## config.mk

```make
export PLATFORM = ihp-sg13g2
export DESIGN_NAME = bin2bcd_seq
export DESIGN_NICKNAME = d
export VERILOG_FILES = /design/src/rtl/bin2bcd_pkg.sv /design/src/rtl/bin2bcd_seq_bcd_adj3.sv /design/src/rtl/bin2bcd_seq.sv
export SDC_FILE = /design/constraint.sdc
export NUM_CORES = 1
export LEC_CHECK = 0
export ABC_AREA = 1
export ABC_CLOCK_PERIOD_IN_PS = 1000
export BUFFER_PORTS_ARGS = -buffer_cell sg13g2_buf_2
export CORE_ASPECT_RATIO = 1.75
export CORE_MARGIN = 35
export CORE_UTILIZATION = 57
export DETAILED_ROUTE_END_ITERATION = 12
export GPL_TIMING_DRIVEN = 0
export PLACE_DENSITY = 0.77
export SLEW_MARGIN = 20
export SYNTH_ARGS = -nofsm -noshare
export SYNTH_HDL_FRONTEND = slang
export SYNTH_SLANG_ARGS = --single-unit
```

## constraint.sdc

```tcl
create_clock -name i_clk -period 1 [get_ports i_clk]
set_input_delay 0.1 -clock i_clk [delete_from_list [all_inputs] [get_ports i_clk]]
set_output_delay 0.1 -clock i_clk [all_outputs]
set_load 0.02 [all_outputs]
```

## src/rtl/bin2bcd_pkg.sv

```systemverilog
// bin2bcd_pkg
// Shared constants and types for the sequential binary-to-BCD converter.
//   WIDTH_BIN : binary input width (14 bits covers 0..9999 plus overflow range)
//   WIDTH_SEG : width of one BCD digit
//   WIDTH_ACC : BCD accumulator width (four digits)
//   WIDTH_CNT : bit-counter width
//   BCD_MAX   : largest value that fits on four decimal digits
//   state_t   : converter FSM states
package bin2bcd_pkg;

  localparam int WIDTH_BIN = 14;
  localparam int WIDTH_SEG = 4;
  localparam int WIDTH_ACC = 4 * WIDTH_SEG;
  localparam int WIDTH_CNT = $clog2(WIDTH_BIN);

  localparam logic [WIDTH_BIN-1:0] BCD_MAX = 14'd9999;

  typedef enum logic [1:0] {
    IDLE = 2'd0,
    CONV = 2'd1,
    LOAD = 2'd2
  } state_t;

endpackage

```

## src/rtl/bin2bcd_seq_bcd_adj3.sv

```systemverilog
// bcd_adj3
// Combinational double-dabble digit correction: adds 3 to a BCD nibble
// when it is 5 or more, so the following left shift carries correctly
// into the next decimal digit.
//   din  : BCD nibble before correction
//   dout : corrected nibble (never exceeds 12 for valid BCD input)
module bcd_adj3
  import bin2bcd_pkg::*;
(
  input  logic [WIDTH_SEG-1:0] din,
  output logic [WIDTH_SEG-1:0] dout
);

  always_comb begin
    dout = din;
    if (din >= 4'd5) begin
      dout = din + 4'd3;
    end
  end

endmodule

```

## src/rtl/bin2bcd_seq.sv

```systemverilog
// bin2bcd_seq
// Sequential binary-to-BCD converter (shift-and-add-3), one bit per clock.
// Accepts a value on a valid/ready handshake, converts it in 14 CONV
// cycles, then loads four registered BCD digits in LOAD. Values above
// 9999 display as 9999 with o_ovf set.
//   i_clk   : clock, rising edge
//   i_rst   : synchronous active-high reset
//   i_valid : i_bin is valid this cycle
//   i_bin   : unsigned binary value to convert
//   o_ready : converter idle, input accepted on i_valid && o_ready
//   o_done  : one-cycle pulse, digits were updated at the previous edge
//   o_ovf   : last accepted value exceeded 9999
//   o_dig1..o_dig4 : ones, tens, hundreds, thousands digits
module bin2bcd_seq #(
  parameter int WIDTH_BIN = bin2bcd_pkg::WIDTH_BIN,
  parameter int WIDTH_SEG = bin2bcd_pkg::WIDTH_SEG
) (
  input  logic                 i_clk,
  input  logic                 i_rst,
  input  logic                 i_valid,
  input  logic [WIDTH_BIN-1:0] i_bin,
  output logic                 o_ready,
  output logic                 o_done,
  output logic                 o_ovf,
  output logic [WIDTH_SEG-1:0] o_dig1,
  output logic [WIDTH_SEG-1:0] o_dig2,
  output logic [WIDTH_SEG-1:0] o_dig3,
  output logic [WIDTH_SEG-1:0] o_dig4
);

  import bin2bcd_pkg::*;

  state_t state_reg, state_next;
  logic   accept;

  logic [WIDTH_BIN-1:0]           bin_reg;
  logic [WIDTH_ACC-1:0]           acc_reg;
  logic [WIDTH_ACC-1:0]           acc_adj;
  logic [WIDTH_CNT-1:0]           cnt_reg;
  logic                           ovf_q_reg;
  logic                           done_reg;
  logic                           ovf_reg;
  logic [3:0][WIDTH_SEG-1:0]      dig_reg;

  // The accumulator MSB after adjustment is shifted out and dropped; it is
  // always zero for in-range values and the overflow path ignores it.
  logic unused_acc_msb;
  assign unused_acc_msb = acc_adj[WIDTH_ACC-1];

  // Per-digit add-3 correction, all four nibbles in parallel.
  genvar gi;
  generate
    for (gi = 0; gi < 4; gi++) begin : g_adj
      bcd_adj3 u_adj (
        .din  (acc_reg[gi*WIDTH_SEG +: WIDTH_SEG]),
        .dout (acc_adj[gi*WIDTH_SEG +: WIDTH_SEG])
      );
    end
  endgenerate

  // Next-state logic
  always_comb begin
    state_next = state_reg;
    accept     = 1'b0;
    case (state_reg)
      IDLE: begin
        if (i_valid) begin
          accept     = 1'b1;
          state_next = CONV;
        end
      end
      CONV: begin
        if (cnt_reg == '0) begin
          state_next = LOAD;
        end
      end
      LOAD:    state_next = IDLE;
      default: state_next = IDLE;  // unused encoding recovers to idle
    endcase
  end

  always_ff @(posedge i_clk) begin
    if (i_rst) begin
      state_reg <= IDLE;
    end else begin
      state_reg <= state_next;
    end
  end

  // Datapath and output registers
  always_ff @(posedge i_clk) begin
    if (i_rst) begin
      bin_reg   <= '0;
      acc_reg   <= '0;
      cnt_reg   <= '0;
      ovf_q_reg <= 1'b0;
      done_reg  <= 1'b0;
      ovf_reg   <= 1'b0;
      dig_reg   <= '0;
    end else begin
      done_reg <= (state_reg == LOAD);
      case (state_reg)
        IDLE: begin
          if (accept) begin
            bin_reg   <= i_bin;
            acc_reg   <= '0;
            cnt_reg   <= WIDTH_CNT'(WIDTH_BIN - 1);
            ovf_q_reg <= (i_bin > BCD_MAX);
          end
        end
        CONV: begin
          // Shift {adjusted accumulator, binary} left by one.
          {acc_reg, bin_reg} <= {acc_adj[WIDTH_ACC-2:0], bin_reg, 1'b0};
          if (cnt_reg != '0) begin
            cnt_reg <= cnt_reg - 1'b1;
          end
        end
        LOAD: begin
          if (ovf_q_reg) begin
            dig_reg <= {4{4'd9}};
            ovf_reg <= 1'b1;
          end else begin
            dig_reg <= acc_reg;
            ovf_reg <= 1'b0;
          end
        end
        default: ;
      endcase
    end
  end

  assign o_ready = (state_reg == IDLE);
  assign o_done  = done_reg;
  assign o_ovf   = ovf_reg;
  assign o_dig1  = dig_reg[0];
  assign o_dig2  = dig_reg[1];
  assign o_dig3  = dig_reg[2];
  assign o_dig4  = dig_reg[3];

endmodule

```

======== After elaboration in Yosys (flattened, before gate mapping) ========
Cells that the tools add are included.
storage, ports and cells
  input bits .............................. 17
  flip-flop bits (word level) ............. 55
  logic and storage cells ................. 53
operators by class
  add/subtract/negate cells ............... 5
  magnitude comparators ................... 5
  muxes and demuxes ....................... 18
  reductions and logical operators ........ 8
  eq/ne operators ......................... 6
operator list
  operator                                                            number
  2-to-1 mux 16 bit                                                   2
  case mux 16 bit (2 select lines)                                    1
  case mux 14 bit (2 select lines)                                    1
  2-to-1 mux 4 bit                                                    5
  greater-or-equal comparator 4 x 3 -> 1 bit (second input constant)  4
  greater-than comparator 14 bit (second input constant)              1
  2-to-1 mux 14 bit                                                   1
  adder 4 x 2 -> 4 bit (second input constant)                        3
  case mux 4 bit (2 select lines)                                     1
  != test 2 bit (second input constant)                               3
  AND reduction 2 bit                                                 3
  logical NOT 4 bit                                                   1
  2-to-1 mux 2 bit                                                    2
  case mux 2 bit (2 select lines)                                     1
  nonzero test 4 bit                                                  1
  subtractor 4 x 1 -> 4 bit (second input constant)                   1
  adder 3 x 2 -> 3 bit (second input constant)                        1
  2-to-1 mux 1 bit                                                    3
  2-to-1 mux 3 bit                                                    1
  AND reduction 3 bit                                                 1
  == test 2 x 1 -> 1 bit (second input constant)                      1
  == test 2 bit (second input constant)                               1
  logical NOT 2 bit                                                   1
  != test 2 x 1 -> 1 bit (second input constant)                      1
  nonzero test 2 bit                                                  1

======== Logic depth before layout (Yosys ltp) ========
Gate-level depths: netlist of run 1.
  word-level depth ........................ 4
  depth in mapped cells ................... 9
  gate-level depth less buffers ........... 9

======== By module ========
A second synthesis of run 1 with hierarchy kept.
second synthesis, totals
  cells, all modules ...................... 311
  area total of the unflattened synthesis .. 4974.1 µm²
by module, submodules not included
  module       sequential area each (µm²)  area an instance (µm²)  cells an instance  instances
  bin2bcd_seq  2694.4                      4437.1                  255                1
  bcd_adj3     0.0                         134.3                   14                 4

======== Worst setup path after synthesis of run 1 ========
OpenSTA, ideal clock, no wires.
  path kind ............................... reg-to-reg
  from .................................... reg state_reg[0]
  to ...................................... reg acc_reg[0]
  buffers on the path ..................... 1
  data required time ...................... 0.876 ns
  period minus slack after synthesis ...... 0.820 ns
  path slack .............................. 0.180 ns
  setup time .............................. 0.124 ns
  stages on the path, launching flop included .. 9
  arrival time ............................ 0.696 ns
  cell sequence ........................... dfrbpq_1 inv_4 nor2_2 inv_2 nand2_2 inv_4 buf_8 a22oi_1 nor2_1
between the ends
  cells in the longest elaborated chain, start to end .. 4
  elaborated cells between the ends (all ways) .. 7
RTL lines
  what                              line                                   text
  start, declared                   bin2bcd_seq.sv:33                      state_t state_reg, state_next;
  start signal, assigned            bin2bcd_seq.sv:86                      state_reg <= state_next;
  logical NOT 2 bit                 bin2bcd_seq.sv:65, bin2bcd_seq.sv:102
  2-to-1 mux 1 bit                  bin2bcd_seq.sv:65                      case (state_reg)
  != test 2 x 1 -> 1 bit (no line)  -
  AND reduction 2 bit (no line)     -
  end signal, assigned              bin2bcd_seq.sv:113                     {acc_reg, bin_reg} <= {acc_adj[WIDTH_ACC-2:0], bin_reg, 1'b0};
  end, declared                     bin2bcd_seq.sv:37                      logic [WIDTH_ACC-1:0] acc_reg;
Several ways; a longest one is shown, not always the timed one.
A chain may end at the register's enable or synchronous reset.

======== Final worst setup path of run 1 ========
  from .................................... reg state_reg[0]
  to ...................................... reg acc_reg[12]
Same word-level chain as after synthesis.

==> metrics.cfg, run 1 <==
[status]
run_status = finished clean

[critical_path]
cp_max_fo = 8
cp_slowest_stage_delay_ps = 210
critPathSlowestCell = dfrbpq_2
cp.required_ps = 1100
worstSetupEndpointType = flip-flop
path_delay_family = buffers and inverters
path_depth = 8
critPathLaunchType = flip-flop
crit_top_cell = buf_16
worstPathArrival_ps = 1090
path_cells = inv_4 -> nor2_2 -> buf_8 -> buf_16 -> buf_16 -> buf_16 -> nand3_1 -> a21oi_1
worstSetupPathType = flip-flop to flip-flop
crit_buf_inv = 5
r2r_cells = 8

[sta]
finClkSkew_ps = 5.809
fmax_mhz = 1013
rsz0062_at_grt = true
slew_headroom_pct = 90.17
slew_violations = 0
hold_ws_ps = 74.21
hold_viol = 0
worst_pin_slew_ps = 246.4
fin_crit_ps = 987.4
drv_fanout = 0
fin_crit_sh_pct = 98.74
setup_viol = 0
tns_ps = 0

[grt]
grt_max_degree = 9
grtUsagemetal4_pct = 0.5858
grt_pass1_vias = 2307
antenna_found_initial = 0
top_usage_layer = Metal2
groute.layer.metal3.usage_pct = 7.194
grt_use_metal2_pct = 14.68
grt_overflow_total = 0
grt_use_total_pct = 5.384
grt_pass1_wl_um = 15960

[clocking]
htreeDepth = 3
clock-sinks = 55
numCtsBuffers = 9
cts_tree = done
hold_buffers = 0
clk_latency_ps = 230
clk_pin_slew_ps = 50
max-clock-path-buffers = 2
cts_root_buf = buf_4

[routing]
drt-total-wl_um = 10900
drc = 0
vias = 2417
postRouteAntennaNets = 0
avgViaCountPerCell = 5.660
drt_iter0_drc = 156
post_drt_wl_per_cell_um = 25.53
drt_pre_antenna_iters = 5

[floorplan]
die_w_um = 140.0
die_area_um2 = 26960
core.rowCount = 31
nWellTaps = 0
pin_count = 36
core_area_um2 = 8156
die_y_um = 192.5
start_util_pct = 59.98

[yosys]
synthCells = 303
netlist_area_um2 = 4892
synthDistinctLibCells = 24
ys_ff_latch = 55
yosysWarnings = 1
syn_avg_cell_area_um2 = 16.14
synth_seq_area_share_pct = 55.09

[layout]
drive_above_1_share_pct = 20.14
n_antenna_cell = 0
mostFrequentLayoutCell = tiehi
area_growth_pct = 27.67
largest_reg_flops = 16
nets = 445
layout_common_cells = tiehi, dfrbpq_1, a21oi_1
utilization_pct = 76.57

[power_and_ir_drop]
leakage_uw = 0.1589
power.density_nw_per_um2 = 735.5
vdd.ir_drop.worst_uv = 11350

[worst_hold_path]
holdPathStages = 3
hp-class = primary input to flip-flop

[placed_design]
gp_congestion = 0.5081
port_buffers = 34
dpl.hpwl_um = 8503

[job]
max_cap_viol_count = 0

-- cells by family after synthesis --
group	count (synthesis)	share of synthesized area (%)
XOR/XNOR	4	1.187
buffers and inverters	36	6.492
AND/OR/NAND/NOR	120	20.59
AO/OA/AOI/OAI	87	16.50
flip-flops	55	55.09
other	1	0.1484
-- cell type report --
class                           count  area (um2)
Timing Repair Buffer               60       731.2
Inverter                           21       143.3
Sequential cell                    55        2698
Clock inverter                      1       5.443
Multi-Input combinational cell    211        1883
Buffer                             15       254.0
Clock buffer                        9       130.6
Fill cell                         377        1911
Tie cell                           55       399.2
-- power breakdown --
part           total [uW]  switching, uW  internal (uW)
clock network         782            447            335
registers            3170           48.0           3120
logic                 645            332            313
-- per-stage QoR --
step | cells | power, uW | setup slack (ps) | area (um2)
floorplan | 357 | 3503 | 180.5 | 5284
global placement | 391 | 3628 | 51.81 | 5592
detailed placement | 407 | 3673 | -298.2 | 5708
CTS | 420 | 4509 | 3.162 | 6009
global route | 427 | 4748 | -41.75 | 6245
finish | 427 | 4594 | 12.65 | 6245
-- Yosys cell counts (all sizes together) --
library cell  number  area, um2
nand2b             2      23.59
xnor2              4      58.06
o21ai             28      254.0
inv               21      128.8
nand2             52      388.3
buf               15      188.7
nor3               2      25.40
dfrbpq            55       2694
a21oi             49      444.5
nor2              22      174.2
tiehi              1      7.258
and2               1      9.072
nor2b             15      136.1
nand3b             4      50.80
nand3             22      199.6
a22oi             10      108.5
-- worst paths after layout --
check / from / endpoint / slack (ps)
max: state_reg[0] / acc_reg[12] / 10
min: i_bin[13] / ovf_q_reg / 70
max reg2reg: state_reg[0] / acc_reg[12] / 10
min reg2reg: o_ovf / o_ovf / 310
-- what timing repair did --
action                     in CTS  in global routing
cloned                          0                  0
hold endpoints to repair        0                  0
gates resized for setup        26                 20
setup endpoints to repair      42                 33
setup buffers                   3                  8
pin swaps                       3                  6
-- worst reg2reg max path, stage delays in order, from the launching register on --
cell and delay, ps:
dfrbpq_2 210, inv_4 30, nor2_2 100, buf_8 110
buf_16 70, buf_16 70, buf_16 70, nand3_1 100
a21oi_1 100
-- per-layer routing --
layer / routed length (um) / vias to the layer above / share of wire [%]
Metal3: 4046 / 112 / 37
Metal1: - / 1255 / -
Metal5: 4 / - / 0.037
Metal4: 1021 / 2 / 9.4
Metal2: 5827 / 1048 / 53
(Power assumes the default switching activity.)
==> run 2: changes to the inputs <==
MAX_ROUTING_LAYER = Metal4   (was not set)
==> run 2 against run 1 <==
Against the previous run: sequential power hardly changed; routed wire length fell by 0.19%; non-clock buffer count grew 1; combinational power barely moved; via count rose by 1.7%; first-iteration DRC count shrank 2.6%.
==> metrics.cfg, run 2 (synthesis gave the netlist of run 1 again) <==
[power_and_ir_drop]
switching_power_uw = 822.0  ; -0.58%
p_int_uw = 3768  ; about the same
comb_power_share_pct = 14.1  ; about the same
p_seq_share_pct = 69.0  ; about the same
power.density_nw_per_um2 = 734.1  ; -0.19%
p_sw_share_pct = 17.91  ; -0.092 points
p_clk_share_pct = 17.0  ; about the same
leakage_uw = 0.1587  ; -0.18%
vdd.ir_drop.worst_uv = 11520  ; +1.6%

[floorplan]
die_y_um = 192.5  ; unchanged
start_util_pct = 59.98  ; unchanged
nWellTaps = 0  ; unchanged
pin_count = 36  ; unchanged
die_area_um2 = 26960  ; unchanged
core.rowCount = 31  ; unchanged
die_w_um = 140.0  ; unchanged
core_area_um2 = 8156  ; unchanged

[sta]
worst_pin_slew_ps = 246.3  ; -0.08678 ps
fmax_mhz = 1012  ; about the same
drv_fanout = 0  ; unchanged
finClkSkew_ps = 5.285  ; -0.5236 ps
setup_viol = 0  ; unchanged
slew_headroom_pct = 90.18  ; about the same
tns_ps = 0  ; unchanged
fin_crit_sh_pct = 98.81  ; about the same
hold_viol = 0  ; unchanged
hold_ws_ps = 82.49  ; +8.282 ps
rsz0062_at_grt = true
slew_violations = 0  ; unchanged
fin_crit_ps = 988.1  ; +0.7556 ps

[critical_path]
rr_endpoint = bin_reg[1]
cp-endpoint = bin_reg[1]
worstSetupPathType = flip-flop to flip-flop
worstPathArrival_ps = 1100  ; about the same
critPathLaunchType = flip-flop
r2r_cells = 9  ; +1
crit_path_start = state_reg[0]
rr_startpoint = state_reg[0]
cp.required_ps = 1110  ; about the same
r2r_setup_slack_ps = 10  ; about the same
worstSetupEndpointType = flip-flop
cp_max_fo = 7  ; -1

[placed_design]
port_buffers = 34  ; unchanged
dpl_cell_area_um2 = 5708  ; unchanged
gp_congestion = 0.6294  ; +24%
dpl.hpwl_um = 8503  ; unchanged

[routing]
drc = 0  ; unchanged
postRouteAntennaNets = 0  ; unchanged
metal2_length_um = 5545  ; -4.8%
drt_pre_antenna_iters = 4  ; -1
avgViaCountPerCell = 5.745  ; +1.5%
post_drt_wl_per_cell_um = 25.42  ; -0.43%
drt_iter0_drc = 152  ; -2.6%
vias = 2459  ; +1.7%
drt-total-wl_um = 10880  ; -0.19%
wl_metal4_um = 1319  ; +29%
metal3WireLength_um = 4014  ; -0.79%
top_layer_used = Metal4

[layout]
layout_common_cells = tiehi, dfrbpq_1, a21oi_1
fill_cells = 375  ; -0.53%
fin_area_um2 = 6252  ; +0.12%
mostFrequentLayoutCell = tiehi
n_antenna_cell = 0  ; unchanged
nets = 446  ; +0.22%
drive_above_1_share_pct = 20.09  ; -0.047 points
largest_reg_flops = 16  ; unchanged
area_growth_pct = 27.82

[clocking]
numCtsBuffers = 9  ; unchanged
cts_root_buf = buf_4
clk_pin_slew_ps = 50  ; about the same
max-clock-path-buffers = 2  ; unchanged
clock-sinks = 55  ; unchanged
clk_latency_ps = 230  ; about the same
cts_tree = done
hold_buffers = 0  ; unchanged
htreeDepth = 3  ; unchanged

[grt]
grt_use_total_pct = 7.486  ; +2.1 points
grt_overflow_total = 0  ; unchanged
grt_pass1_wl_um = 15980  ; +0.13%
grt_pass1_vias = 2316  ; +0.39%
grt_max_degree = 9  ; unchanged
antenna_found_initial = 0  ; unchanged

[job]
max_cap_viol_count = 0  ; unchanged

[worst_hold_path]
hp-start = i_bin[13]
hp-class = primary input to flip-flop

[status]
run_status = finished clean

## run 2: cell types whose count changed in the layout (fill, tap and decap cells not counted), sizes merged
cell  delta
buf      +1
## run 2: stage by stage
stage | util [%] | setup slack, ps | std cells | power, uW
2_1_floorplan | - | 180.5 | 357 | 3503
3_3_place_gp | 68.57 | 51.81 | 391 | 3628
3_5_place_dp | 69.99 | -298.2 | 407 | 3673
4_1_cts | 73.68 | 3.162 | 420 | 4509
5_1_grt | 76.66 | -39.31 | 428 | 4753
6_report | 76.66 | 11.89 | 428 | 4590
## run 2: routing by layer
layer / global-route usage, % / vias to the layer above
Metal5: - / -
Metal4: 0.5858 / 0
Metal3: 6.998 / 126
Metal2: 15.01 / 1074
Metal1: - / 1259
## run 2: worst min path at each step
stage	endpoint	slack, ps	cells past startpoint
2_1_floorplan	ovf_q_reg	210	2
3_3_place_gp	o_ovf	300	2
3_5_place_dp	o_ovf	300	2
4_1_cts	bin_reg[0]	60	3
5_1_grt	bin_reg[0]	60	3
6_report	ovf_q_reg	80	3
## run 2: what timing repair did
item	in CTS	in global routing
setup buffers	3	9
cloned	0	0
pin swaps	3	7
gates resized for setup	26	20
setup endpoints to repair	42	33
## run 2: critical path: stages (launching register included)
cell,delay (ps)
dfrbpq_2,210
inv_4,30
nor2_2,90
buf_8,100
buf_16,70
buf_16,70
buf_16,60
buf_1,80
a21oi_1,70
a21oi_1,70
## run 2: power groups by stage
stage / clock (uW) / sequential [uW] / combinational [uW]
5_1_grt: 882 / 3170 / 704
3_5_place_dp: 0 / 3200 / 468
3_3_place_gp: 0 / 3200 / 427
4_1_cts: 802 / 3160 / 544
2_1_floorplan: 0 / 3200 / 299
6_report: 778 / 3170 / 645
## run 2: layout make-up
type,count,area (um2),share of cell area [%]
inverter,21,143.3,2.293
multi-input combinational,211,1883,30.12
clock inverter,1,5.443,0.08706
buffer,15,254.0,4.063
sequential,55,2698,43.15
clock buffer,9,130.6,2.089
tie,55,399.2,6.384
timing repair buffer,61,738.5,11.81
==> run 3: changes to the inputs <==
CORE_ASPECT_RATIO = not set   (was 1.75)
==> run 3 against run 2 <==
Against the previous run: maximum frequency rose by 3.0%; final cell count fell by 0.70%; count of clock-buffer cells in the layout did not move; routed wire length fell by 3.9%; via count rose by 0.37%; first-iteration DRC count fell by 2.6%; die area fell by 1.9%; critical path type unchanged; clock power rose by 2%; sequential power barely moved; total power fell by 0.67%.
==> metrics.cfg, run 3 (synthesis gave the netlist of run 1 again) <==
[grt]
grt_max_degree = 9  ; unchanged
grt_pass1_wl_um = 15700  ; -1.7%
grt_use_total_pct = 7.287  ; -0.20 points
grt_overflow_total = 0  ; unchanged
grt_pass1_vias = 2361  ; +1.9%
antenna_found_initial = 0  ; unchanged

[sta]
fin_crit_sh_pct = 95.97  ; -2.8 points
drv_fanout = 0  ; unchanged
finClkSkew_ps = 4.129  ; -1.156 ps
slew_violations = 0  ; unchanged
tns_ps = 0  ; unchanged
setup_viol = 0  ; unchanged
fmax_mhz = 1042  ; +3.0%
rsz0062_at_grt = true
fin_crit_ps = 959.7  ; -28.40 ps
worst_pin_slew_ps = 221.7  ; -24.62 ps
slew_headroom_pct = 91.16  ; +0.98 points
hold_viol = 0  ; unchanged
hold_ws_ps = 74.07  ; -8.421 ps

[layout]
mostFrequentLayoutCell = tiehi
layout_common_cells = tiehi, dfrbpq_1, a21oi_1
drive_above_1_share_pct = 20.24  ; +0.14 points
fin_area_um2 = 6149  ; -1.7%
area_growth_pct = 25.70
n_antenna_cell = 0  ; unchanged
nets = 443  ; -0.67%
fill_cells = 359  ; -4.3%
largest_reg_flops = 16  ; unchanged

[power_and_ir_drop]
total_power_uw = 4559  ; -0.67%
power.density_nw_per_um2 = 741.5  ; +1.0%
vdd.ir_drop.worst_uv = 8829  ; -23%
leakage_uw = 0.1542  ; -2.8%

[routing]
drt-total-wl_um = 10460  ; -3.9%
metal2_length_um = 5677  ; +2.4%
avgViaCountPerCell = 5.807  ; +1.1%
vias = 2468  ; +0.37%
post_drt_wl_per_cell_um = 24.60  ; -3.2%
top_layer_used = Metal4
metal3WireLength_um = 4159  ; +3.6%
postRouteAntennaNets = 0  ; unchanged
drt_iter0_drc = 148  ; -2.6%
drc = 0  ; unchanged
drt_pre_antenna_iters = 4  ; unchanged
wl_metal4_um = 619  ; -53%

[critical_path]
r2r_cells = 8  ; -1
worstPathArrival_ps = 1060  ; -40 ps
r2r_setup_slack_ps = 40  ; +30 ps
critPathLaunchType = flip-flop
worstSetupEndpointType = flip-flop
cp.required_ps = 1100  ; about the same
path_cells = inv_4 -> nor2_2 -> buf_8 -> buf_16 -> buf_16 -> buf_8 -> nand3_1 -> a21oi_1
critPathSlowestCell = dfrbpq_2
rr_startpoint = state_reg[0]
cp_slowest_stage_delay_ps = 210  ; about the same
cp_max_fo = 8  ; +1
rr_endpoint = acc_reg[8]
crit_buf_inv = 5  ; -1
worstSetupPathType = flip-flop to flip-flop
path_delay_family = buffers and inverters

[clocking]
clock-sinks = 55  ; unchanged
max-clock-path-buffers = 2  ; unchanged
cts_root_buf = buf_4
htreeDepth = 3  ; unchanged
hold_buffers = 0  ; unchanged
numCtsBuffers = 9  ; unchanged
cts_tree = done
clk_pin_slew_ps = 50  ; about the same
clk_latency_ps = 230  ; about the same

[placed_design]
dpl_cell_area_um2 = 5708  ; unchanged
dpl.hpwl_um = 8135  ; -4.3%
gp_congestion = 0.6045  ; -4.0%
port_buffers = 34  ; unchanged

[status]
run_status = finished clean

[floorplan]
core.rowCount = 23  ; -26%
die_y_um = 162.6  ; -16%
core_area_um2 = 8012  ; -1.8%
start_util_pct = 61.05  ; +1.1 points
pin_count = 36  ; unchanged
nWellTaps = 0  ; unchanged
die_w_um = 162.6  ; +16%
die_area_um2 = 26450  ; -1.9%

[worst_hold_path]
hp-start = i_bin[0]
holdPathStages = 3  ; unchanged
hp-class = primary input to flip-flop
whs_endpoint = bin_reg[0]

[job]
max_cap_viol_count = 0  ; unchanged

==> run 3: changes by cell type in the layout (fill, tap and decap cells not counted), sizes merged <==
cell / change
buf: -3
==> run 3: worst max-delay path by stage <==
stage	from	end	slack, ps	depth (start not counted)
after detailed placement	state_reg[0]	acc_reg[8]	-300	8
after global routing	state_reg[0]	acc_reg[9]	-10	10
final	state_reg[0]	acc_reg[8]	40	8
after CTS	state_reg[0]	acc_reg[9]	2	10
after floorplan	state_reg[0]	acc_reg[0]	180	8
after global placement	state_reg[0]	acc_reg[1]	2	6
==> run 3: layout make-up <==
cell class,instances,area [um2],share of cell area (%)
flip-flops and latches,55,2698,43.88
clock inverters,1,5.443,0.08852
clock buffers,9,130.6,2.125
multi-input cells,211,1887,30.69
plain buffers,15,254.0,4.131
tie cells,55,399.2,6.492
inverters,21,137.9,2.243
repair buffers,58,636.9,10.36
==> run 3: through the flow <==
step           worst slack (ps)  util [%]  std cells
3_5_place_dp             -302.5     71.24        407
5_1_grt                  -13.93     76.74        425
3_3_place_gp              1.515     69.79        391
4_1_cts                   1.999     75.16        421
6_report                  40.30     76.74        425
2_1_floorplan             180.5         -        357
==> run 3: power breakdown <==
| part | internal (uW) | switching (uW) |
|---|---|---|
| sequential | 3120 | 47.5 |
| combinational | 280 | 324 |
| clock | 335 | 455 |
==> run 3: timing repair <==
| action | in CTS | in global routing |
|---|---|---|
| hold endpoints to repair | 0 | 0 |
| resized for setup | 27 | 13 |
| setup buffers | 4 | 4 |
| pin swaps | 3 | 3 |
| endpoints found under the setup margin | 42 | 27 |
==> run 3: worst register-to-register path, stage delays in order (launching register included) <==
cell and delay, ps:
dfrbpq_2 210, inv_4 30, nor2_2 80, buf_8 100, buf_16 70, buf_16 70
buf_8 70, nand3_1 100, a21oi_1 90
==> run 3: metal layers <==
layer	global-route usage, %	up-vias
Metal3	7.760	123
Metal5	-	-
Metal4	0.1508	0
Metal2	13.83	1092
Metal1	-	1253
